**config.mk**
```make
export PLATFORM = asap7
export DESIGN_NAME = mips_mc_control
export DESIGN_NICKNAME = d
export VERILOG_FILES = /design/src/rtl/mips_mc_pkg.sv /design/src/rtl/mips_aludec.sv /design/src/rtl/mips_mc_control.sv
export SDC_FILE = /design/constraint.sdc
export NUM_CORES = 1
export LEC_CHECK = 0
export ABC_AREA = 1
export ABC_CLOCK_PERIOD_IN_PS = 450
export BUFFER_PORTS_ARGS = -buffer_cell BUFx2_ASAP7_75t_R
export CAP_MARGIN = 5
export CORE_MARGIN = 1
export CORE_UTILIZATION = 35
export CORNER = WC
export CTS_BUF_LIST = BUFx16f_ASAP7_75t_R
export DETAILED_ROUTE_END_ITERATION = 10
export PLACE_DENSITY_LB_ADDON = 0.2
export SYNTH_ARGS = -nofsm -noshare
export SYNTH_HDL_FRONTEND = slang
export SYNTH_SLANG_ARGS = --single-unit
```
**constraint.sdc**
```tcl
# times in ps, capacitances in fF
create_clock -name clk -period 450 [get_ports clk]
set_clock_uncertainty 5 [all_clocks]
set_input_delay 0 -clock clk [delete_from_list [all_inputs] [get_ports clk]]
set_output_delay 0 -clock clk [all_outputs]
set_load 0.5 [all_outputs]
```
**src/rtl/mips_mc_pkg.sv**
```systemverilog
// Shared encodings for the multicycle MIPS controller: FSM states, opcodes,
// funct codes, ALU control words and the main-decoder-to-ALU-decoder aluop.
package mips_mc_pkg;

   typedef enum logic [3:0] {
      FETCH,
      DECODE,
      MEMADR,
      MEMRD,
      MEMWB,
      MEMWR,
      EXECUTE,
      ALUWB,
      BRANCH,
      ADDIEXEC,
      ADDIWB,
      JUMP
   } state_t;

   localparam logic [5:0] OP_RTYPE = 6'b000000;
   localparam logic [5:0] OP_LW    = 6'b100011;
   localparam logic [5:0] OP_SW    = 6'b101011;
   localparam logic [5:0] OP_BEQ   = 6'b000100;
   localparam logic [5:0] OP_BNE   = 6'b000101;
   localparam logic [5:0] OP_ADDI  = 6'b001000;
   localparam logic [5:0] OP_J     = 6'b000010;

   localparam logic [5:0] F_ADD = 6'b100000;
   localparam logic [5:0] F_SUB = 6'b100010;
   localparam logic [5:0] F_AND = 6'b100100;
   localparam logic [5:0] F_OR  = 6'b100101;
   localparam logic [5:0] F_SLT = 6'b101010;

   localparam logic [2:0] ALU_ADD = 3'b010;
   localparam logic [2:0] ALU_SUB = 3'b110;
   localparam logic [2:0] ALU_AND = 3'b000;
   localparam logic [2:0] ALU_OR  = 3'b001;
   localparam logic [2:0] ALU_SLT = 3'b111;

   localparam logic [1:0] ALUOP_ADD   = 2'b00;
   localparam logic [1:0] ALUOP_SUB   = 2'b01;
   localparam logic [1:0] ALUOP_FUNCT = 2'b10;

endpackage

```
**src/rtl/mips_aludec.sv**
```systemverilog
// ALU decoder: fixed add/sub from the main FSM, or funct-driven for R-type.
module mips_aludec
   import mips_mc_pkg::*;
(
   input  logic [5:0] funct,
   input  logic [1:0] aluop,
   output logic [2:0] alucontrol
);

   always_comb begin
      alucontrol = ALU_ADD;
      case (aluop)
         ALUOP_ADD: alucontrol = ALU_ADD;
         ALUOP_SUB: alucontrol = ALU_SUB;
         ALUOP_FUNCT: begin
            case (funct)
               F_ADD:   alucontrol = ALU_ADD;
               F_SUB:   alucontrol = ALU_SUB;
               F_AND:   alucontrol = ALU_AND;
               F_OR:    alucontrol = ALU_OR;
               F_SLT:   alucontrol = ALU_SLT;
               default: alucontrol = ALU_ADD;
            endcase
         end
         default: alucontrol = ALU_ADD;
      endcase
   end

endmodule

```
**src/rtl/mips_mc_control.sv**
```systemverilog
// Multicycle MIPS control FSM (Moore outputs) with ALU decoder.
// Define MIPS_MC_BNE_EN to support bne (branch on NOT zero); otherwise bne is illegal.
module mips_mc_control
   import mips_mc_pkg::*;
(
   input  logic       clk,
   input  logic       reset,
   input  logic [5:0] op,
   input  logic [5:0] funct,
   input  logic       zero,
   output logic       pcen,
   output logic       memwrite,
   output logic       irwrite,
   output logic       regwrite,
   output logic       alusrca,
   output logic       iord,
   output logic       memtoreg,
   output logic       regdst,
   output logic [1:0] alusrcb,
   output logic [1:0] pcsrc,
   output logic [2:0] alucontrol,
   output logic       illegal
);

   state_t     state, next_state, ostate;
   logic       pcwrite, branch, brcond;
   logic [1:0] aluop;

   always_ff @(posedge clk) begin
      if (reset) state <= FETCH;
      else       state <= next_state;
   end

   // Under reset the outputs decode as FETCH so the mux selects hold their
   // FETCH values; the strobes are then forced low below.
   always_comb begin
      ostate     = reset ? FETCH : state;
      next_state = FETCH;
      pcwrite    = 1'b0;
      branch     = 1'b0;
      memwrite   = 1'b0;
      irwrite    = 1'b0;
      regwrite   = 1'b0;
      illegal    = 1'b0;
      alusrca    = 1'b0;
      iord       = 1'b0;
      memtoreg   = 1'b0;
      regdst     = 1'b0;
      alusrcb    = 2'b00;
      pcsrc      = 2'b00;
      aluop      = ALUOP_ADD;
      case (ostate)
         FETCH: begin
            alusrcb    = 2'b01;
            irwrite    = 1'b1;
            pcwrite    = 1'b1;
            next_state = DECODE;
         end
         DECODE: begin
            alusrcb = 2'b11;
            case (op)
               OP_LW, OP_SW: next_state = MEMADR;
               OP_RTYPE:     next_state = EXECUTE;
               OP_BEQ:       next_state = BRANCH;
`ifdef MIPS_MC_BNE_EN
               OP_BNE:       next_state = BRANCH;
`endif
               OP_ADDI:      next_state = ADDIEXEC;
               OP_J:         next_state = JUMP;
               default: begin
                  next_state = FETCH;
                  illegal    = 1'b1;
               end
            endcase
         end
         MEMADR: begin
            alusrca    = 1'b1;
            alusrcb    = 2'b10;
            next_state = (op == OP_SW) ? MEMWR : MEMRD;
         end
         MEMRD: begin
            iord       = 1'b1;
            next_state = MEMWB;
         end
         MEMWB: begin
            memtoreg = 1'b1;
            regwrite = 1'b1;
         end
         MEMWR: begin
            iord     = 1'b1;
            memwrite = 1'b1;
         end
         EXECUTE: begin
            alusrca    = 1'b1;
            aluop      = ALUOP_FUNCT;
            next_state = ALUWB;
         end
         ALUWB: begin
            regdst   = 1'b1;
            regwrite = 1'b1;
         end
         BRANCH: begin
            alusrca = 1'b1;
            aluop   = ALUOP_SUB;
            pcsrc   = 2'b01;
            branch  = 1'b1;
         end
         ADDIEXEC: begin
            alusrca    = 1'b1;
            alusrcb    = 2'b10;
            next_state = ADDIWB;
         end
         ADDIWB: begin
            regwrite = 1'b1;
         end
         JUMP: begin
            pcsrc   = 2'b10;
            pcwrite = 1'b1;
         end
         default: next_state = FETCH;
      endcase
      if (reset) begin
         pcwrite  = 1'b0;
         branch   = 1'b0;
         memwrite = 1'b0;
         irwrite  = 1'b0;
         regwrite = 1'b0;
         illegal  = 1'b0;
      end
   end

`ifdef MIPS_MC_BNE_EN
   assign brcond = (op == OP_BNE) ? ~zero : zero;
`else
   assign brcond = zero;
`endif

   assign pcen = pcwrite | (branch & brcond);

   mips_aludec u_aludec (
      .funct      (funct),
      .aluop      (aluop),
      .alucontrol (alucontrol)
   );

endmodule

```
Word-level counts from Yosys, hierarchy flattened
Index checks and enable logic that the tools add are counted.
{"block": "op_classes", "eq_ne": 22, "n_mux": 26, "bitwise": 2, "n_reduce_logical": 9}
{"cell": "6-bit equality test, second input constant", "n": 6}
{"cell": "4-bit one-hot mux with 6 select lines", "n": 1}
{"cell": "4-bit one-hot mux with 5 select lines", "n": 1}
{"cell": "1-bit two-way mux", "n": 17}
{"cell": "4-bit by 3-bit equality test with 1-bit output, second input constant", "n": 4}
{"cell": "4-bit equality test, second input constant", "n": 4}
{"cell": "3-bit one-hot mux with 4 select lines", "n": 1}
{"cell": "4-bit by 2-bit equality test with 1-bit output, second input constant", "n": 2}
{"cell": "2-bit one-hot mux with 2 select lines", "n": 2}
{"cell": "2-bit OR reduction", "n": 4}
{"cell": "6-bit by 2-bit equality test with 1-bit output, second input constant", "n": 1}
{"cell": "6-bit by 3-bit equality test with 1-bit output, second input constant", "n": 1}
{"cell": "6-bit by 4-bit equality test with 1-bit output, second input constant", "n": 1}
{"cell": "6-bit zero test", "n": 1}
{"cell": "2-bit one-hot mux with 3 select lines", "n": 1}
{"cell": "3-bit one-hot mux with 2 select lines", "n": 1}
{"cell": "6-bit OR reduction", "n": 1}
{"cell": "4-bit by 1-bit equality test with 1-bit output, second input constant", "n": 1}
{"cell": "4-bit zero test", "n": 1}
{"cell": "4-bit two-way mux", "n": 1}
{"cell": "4-bit OR reduction", "n": 1}
{"cell": "3-bit two-way mux", "n": 1}
{"cell": "3-bit OR reduction", "n": 1}
{"cell": "2-bit by 1-bit equality test with 1-bit output, second input constant", "n": 1}
{"cell": "3 further kinds", "n": 3}
{"block": "word_totals", "regBits": 4, "input_bits": 15, "output_inout_bits": 16, "elab_cells": 60}

Longest topological paths before layout
Gate-level depths: netlist of run 1.
{"block": "logic_depth", "depth_word": 6, "ltp_mapped": 7}

Modules after synthesis
A second synthesis of run 1 with hierarchy kept.
{"block": "hier_totals", "hier_cells": 111, "area_unflattened_um2": 11.154}
{"mod": "mips_mc_control", "instances": 1, "cells_per_inst": 90, "area_each_um2": 9.098}
{"mod": "mips_aludec", "instances": 1, "cells_per_inst": 21, "area_each_um2": 2.056}

Least setup slack after synthesis of run 1
OpenSTA, ideal clock, no wires.
{"block": "synth_timing", "path_type": "register to register", "from": "reg state[1]", "to": "reg state[1]", "t_arrival_ps": 292.8, "required_time_ps": 415.0, "slack_ps": 122.2, "path_stages_with_launch": 7, "path_buffers": 0, "synth_period_minus_slack_ps": 327.8, "cell_sequence": "DFFHQNx1 -> INVx1 -> NOR3x1 -> NAND2x1 -> NAND2x1 -> NOR2x1 -> NAND2x1"}
{"block": "synth_via", "elab_chain_cells": 3, "elab_cells_between_ends": 8}
{"element": "start: declaration", "line": "mips_mc_control.sv:25", "source": "state_t state, next_state, ostate;"}
{"element": "start signal: assignment", "line": "mips_mc_control.sv:31", "source": "else state <= next_state;"}
{"element": "4-bit two-way mux *", "line": "mips_mc_control.sv:37", "source": "ostate = reset ? FETCH : state;"}
{"element": "4-bit equality test, or another cell as far along", "line": "mips_mc_control.sv:52", "source": "case (ostate)"}
{"element": "4-bit one-hot mux with 6 select lines *", "line": "mips_mc_control.sv:52"}
Mark *: on every way between the ends. The rest lies on a longest branch, timed or not.
A chain may end at the register's enable or synchronous reset.

Worst setup path after layout of run 1
{"block": "layout_timing", "from": "reg state[1]", "to": "out alusrca"}
{"block": "layout_via", "elab_chain_cells": 4, "elab_cells_between_ends": 7}
{"element": "4-bit two-way mux *", "line": "mips_mc_control.sv:37"}
{"element": "4-bit equality test, or another cell as far along", "line": "mips_mc_control.sv:52"}
{"element": "4-bit OR reduction (no source line) *"}
{"element": "1-bit two-way mux *", "line": "mips_mc_control.sv:52"}
{"element": "end: declaration", "line": "mips_mc_control.sv:15", "source": "output logic alusrca,"}
Marks and branches as above.

==> results.toml, run 1 <==
[detailed_routing]
drc_errors = 0
first_pass_iters = 2
wl_per_cell_um = 1.12
vias_per_cell = 4.80
drt-initial-drc-count = 5
antenna_left = 0
vias = 860
drt_wl_total_um = 201

[yosys]
synth_largest_area_cell = "NOR2x1"
synth_area_leaders = "NOR2x1 (16%), NAND2x1 (13%), NAND3x1 (12%)"
yosys.area_share.simple_pct = 63.1
synth_compound_area_share_pct = 12.3
yosys_warnings = 1
synth-main-ff-cell = "DFFHQNx1"
synth_comb_area_leader = "simple AND/OR/NAND/NOR gates"
ys_types = 20
synthMostInstantiatedCell = "INVx1"
syn_inst = 109
ys_ff_latch = 4
yosys-top-cells-count = "INVx1 (22), NOR2x1 (20), NAND2x1 (17)"
synth_nets = 124
avgSynthCellArea_um2 = 0.102
synth-async-reset-ratio_pct = 0
synth-seq-area-share_pct = 10.5
synth_top_area_share_pct = 15.7
synthAdderAreaFrac_pct = 0
synth_area_um2 = 11.1
synth-xor-area-share_pct = 0

[placed_design]
gp_congestion = 0.475
io_buffer_count = 30
hpwl_um = 189
dp_slack_ps = 89.5
dp_cells = 176

[clocking]
h-tree-depth = 1
cts_buffers = 3
postCtsResizedCells = 0
cts_tree = "done"
postCtsSetupBuffers = 0
path_clk_slew_ps = 9
clk_path_buf_depth = 2
ctsHoldBuffers = 0
insertion_delay_ps = 47
root_buffer = "BUFx16f"
clock-sinks = 4

[power]
power.density_mw_per_mm2 = 4140
p_leak_nw = 191
peakVddDrop_v = 0.00320
power.total_mw = 0.0620

[floorplanning]
die_y_um = 7.63
die_x_um = 7.63
initial_core_util_pct = 37.0
die_area_um2 = 58.3
core_um2 = 30.0
row_count = 20
io-pin-count = 31

[finish]
largest_reg_flops = 4
reg_top3 = "state (4)"
multi_input_area_um2 = 8.38
drive_gt1_share_pct = 33.1
fin_cells = 179
regMostFlops = "state"
fillCellCount = 169
final-seq-area_um2 = 1.17
num_antenna_cells = 0
area_growth_pct = 34.9
nets = 156

[global_routing]
grtUsageTotal_pct = 4.43
grt_overflow = 0
grt_max_degree = 11
grt_pass1_vias = 818
grt_pass1_wl_um = 332

[worst_setup_path]
crit_path_end_kind = "output pin"
cp.arrival_ps = 405
critPathRequiredTime_ps = 445
critPathMaxFanout = 4
worstSetupPathType = "reg2out"
critPathLaunch = "state[1]"
startpoint_type = "register"
r2r_start = "state[1]"

[min_path]
hold_class = "in2reg"
hold_start = "op[0]"

[sta]
setup_violations = 0
slew_headroom_pct = 65.6
rsz0062_at_grt = "no"
min_period_over_period_pct = 91.1
tns_ps = 0
max_freq_mhz = 2440
drv_slew = 0
setup_slack_ps = 40.1
worstMarginPinSlew_ps = 110
final.min_clock_period_ps = 410
finalHoldViolations = 0
holdWs_ps = 35.0

[outcome]
status = "finished clean"

[job]
cap_violations = 0
[per-layer routing]
metal	global-route usage, %	routed length (um)	vias up
M3	8.95	96	38
M5	2.81	11	0
M4	1.06	17	16
M1	-	-	391
M6	0	0	0
M2	8.87	75	415
M7	0	0	-
[cell type report]
type	instances	share of cell area, %
tap	40	7.78
clock buffer	3	6.42
timing repair buffer	30	14.6
inverter	24	7.49
sequential	4	7.78
multi-input combinational	78	55.9
[cell usage in the layout, fill, tap and decap left out, drive strengths merged, types with 5 or more instances in the layout]
| cell | Yosys | final |
|---|---|---|
| BUF | 3 | 33 |
| NAND3 | 8 | 8 |
| AND2 | 5 | 5 |
| NOR2 | 23 | 23 |
| INV | 24 | 24 |
| NAND2 | 19 | 19 |
| NOR3 | 5 | 5 |
| OAI21 | 5 | 5 |
[logic make-up after synthesis]
| kind of cell | count (synthesis) |
|---|---|
| simple gates | 66 |
| buf+inv | 27 |
| compound gates | 12 |
| flops | 4 |
[metrics by stage]
step | area [um^2] | util, %
floorplan | 11.1 | -
global placement | 14.0 | 46.7
detailed placement | 14.0 | 46.7
CTS | 15.0 | 49.9
global route | 15.0 | 49.9
finish | 15.0 | 49.9
[report_power, final]
part | total, mW | switching, mW | internal (mW)
combinational | 0.0107 | 0.00611 | 0.00439
sequential | 0.00934 | 0.000594 | 0.00873
clock | 0.0420 | 0.00617 | 0.0358
[critical path, stage by stage (launching register included)]
cell and delay (ps):
DFFHQNx1 99, INVx1 41, NOR3x1 46, NAND2x1 55, NAND2x1 37, OR3x1 48, BUFx2 30
[worst paths after layout]
check | endpoint | slack, ps | cells after the start
hold reg to reg | state[0] | 164 | 4
setup reg to reg | state[1] | 99 | 6
hold / removal | state[2] | 35 | 5
setup / recovery | alusrca | 40 | 6
Power figures use the tool's default switching activity.
==> run 2, diff against run 1 <==
--- a/config.mk
+++ b/config.mk
@@ -5,7 +5,6 @@
 export SDC_FILE = /design/constraint.sdc
 export NUM_CORES = 1
 export LEC_CHECK = 0
-export ABC_AREA = 1
 export ABC_CLOCK_PERIOD_IN_PS = 450
 export BUFFER_PORTS_ARGS = -buffer_cell BUFx2_ASAP7_75t_R
 export CAP_MARGIN = 5
==> run 2 against run 1 <==
Net effect: global-route usage rose by 0.55 points; maximum frequency is 2.9% higher; count of clock-buffer cells in the layout is the same; critical endpoint is now alucontrol[2]; sequential share of layout area increased by 1.5 points; wire length increased by 1.5%; non-clock buffer count increased by 2; utilization up 0.98 points; register-to-register slack improved by 41 ps; critical path depth down 1; first-iteration DRC count grew to 4.8 times the previous value; synthesized cell count fell by 27%; largest cell class unchanged.
==> results.toml, run 2 <==
[finish]
reg_top3 = "state (4)"
regMostFlops = "state"
drive_gt1_share_pct = 52.3
nets = 126
area_growth_pct = 35.4
layout_commonest_cell = "BUFx2"
largest_reg_flops = 4
mostFrequentLayoutCells = "BUFx2 (32), AND3x1 (8), INVx1 (7)"
num_antenna_cells = 0

[yosys]
synth_top_area_share_pct = 12.6
ys_types = 36
yosys-top-cells-count = "AND3x1 (8), INVx1 (7), AND2x2 (5), AO21x1 (5), OR3x1 (5)"
synth-seq-area-share_pct = 12.6
syn_inst = 80
synth-main-ff-cell = "DFFHQNx1"
synth_largest_area_cell = "DFFHQNx1"
synthMostInstantiatedCell = "AND3x1"
synth-async-reset-ratio_pct = 0
ys_ff_latch = 4
synth_area_leaders = "DFFHQNx1 (13%), AND3x1 (7.5%), BUFx12f (5.7%)"
avgSynthCellArea_um2 = 0.116
synth_nets = 95
yosys_warnings = 1
synth_area_um2 = 9.27

[detailed_routing]
route.m3.wl_um = 103
dr_wl_m4_um = 18
drc_errors = 0
vias_per_cell = 5.90
m2_length_um = 69
wl_per_cell_um = 1.41
first_pass_iters = 2
vias = 856
drt_wl_total_um = 204
antenna_left = 0
drt-initial-drc-count = 24

[sta]
min_period_over_period_pct = 88.5
finalHoldViolations = 0
final.min_clock_period_ps = 398
max_freq_mhz = 2510
tns_ps = 0
rsz0062_at_grt = "no"
drv_slew = 0
worstMarginPinSlew_ps = 157
slew_headroom_pct = 51.0
setup_violations = 0

[worst_setup_path]
cpMaxStageDelayCell = "DFFHQNx1"
crit_path_end_kind = "output pin"
critPathMaxStageDelay_ps = 131
startpoint_type = "register"
path_cells = "INVx5, AND3x1, AND4x1, AO21x2, BUFx2"
worstSetupPathType = "reg2out"
critPathMaxFanout = 10
cp.arrival_ps = 393
critPathRequiredTime_ps = 445

[placed_design]
io_buffer_count = 30
hpwl_um = 168
gp_congestion = 0.482

[floorplanning]
row_count = 18
die_area_um2 = 51.1
die_y_um = 7.15
io-pin-count = 31
die_x_um = 7.15
core_um2 = 24.7
initial_core_util_pct = 37.6

[job]
cap_violations = 0

[clocking]
cts_buffers = 3
clock-sinks = 4
clk_path_buf_depth = 2
cts_tree = "done"
postCtsResizedCells = 0
postCtsSetupBuffers = 0
h-tree-depth = 1
ctsHoldBuffers = 0
path_clk_slew_ps = 10
insertion_delay_ps = 46
root_buffer = "BUFx16f"

[power]
power.total_mw = 0.0609
p_leak_nw = 180
peakVddDrop_v = 0.00234
power.density_mw_per_mm2 = 4850

[global_routing]
grt_pass1_vias = 817
grt_pass1_wl_um = 330
grt_max_degree = 11
grt_overflow = 0
grtUsageTotal_pct = 4.99

[min_path]
hold_class = "in2reg"

[outcome]
status = "finished clean"
## run 2: worst max-delay path, delay by kind of cell, from the launching register on
family	cells	cell delay [ps]
AO/OA/AOI/OAI	1	36
AND/OR/NAND/NOR	2	121
flip-flops	1	131
buffers and inverters	2	57
## run 2: cells by family after synthesis
family	after synthesis	synth area share, %
xor gates and xnor gates	2	3.62
AOI/OAI and AO/OA	17	22.5
buffers and inverters	17	19.2
and+or+nand+nor	40	42.1
DFF	4	12.6
## run 2: final timing paths
path | startpoint | end | slack, ps | cells after the start
setup / recovery | state[2] | alucontrol[2] | 52 | 5
hold / removal | op[4] | state[2] | 6 | 3
setup reg to reg | state[2] | state[1] | 140 | 4
hold reg to reg | state[0] | state[2] | 102 | 1
## run 2: metal layers
layer	GRT usage, %	share of wire [%]	vias to the layer above
M1	-	-	345
M2	10.1	34	433
M3	9.87	50	58
M4	2.40	8.8	20
M5	2.03	5.9	0
M6	0	0	0
M7	0	0	-
## run 2: through the flow
stage	utilization, %	setup slack [ps]	instances	instance area (um^2)	hold slack (ps)
after CTS	50.9	52.4	145	12.6	6.30
after global placement	47.0	97.6	142	11.6	55.0
after global routing	50.9	39.8	145	12.6	9.87
after detailed placement	47.0	103	142	11.6	55.7
final	50.9	51.6	145	12.6	5.64
after floorplan	-	161	80	9.27	1.12
## run 2: cell type report
cell class                 count  area, um^2
inverter                      11       0.714
timing repair buffer          32        2.33
clock buffer                   3       0.962
fill                         151        12.1
tap                           36        1.05
multi-input combinational     59        6.33
sequential                     4        1.17
## run 2: report_power, final
group	leakage, nW	switching (mW)	internal, mW
logic	148	0.00466	0.00483
clock network	21.2	0.00622	0.0358
registers	10.5	0.000487	0.00872
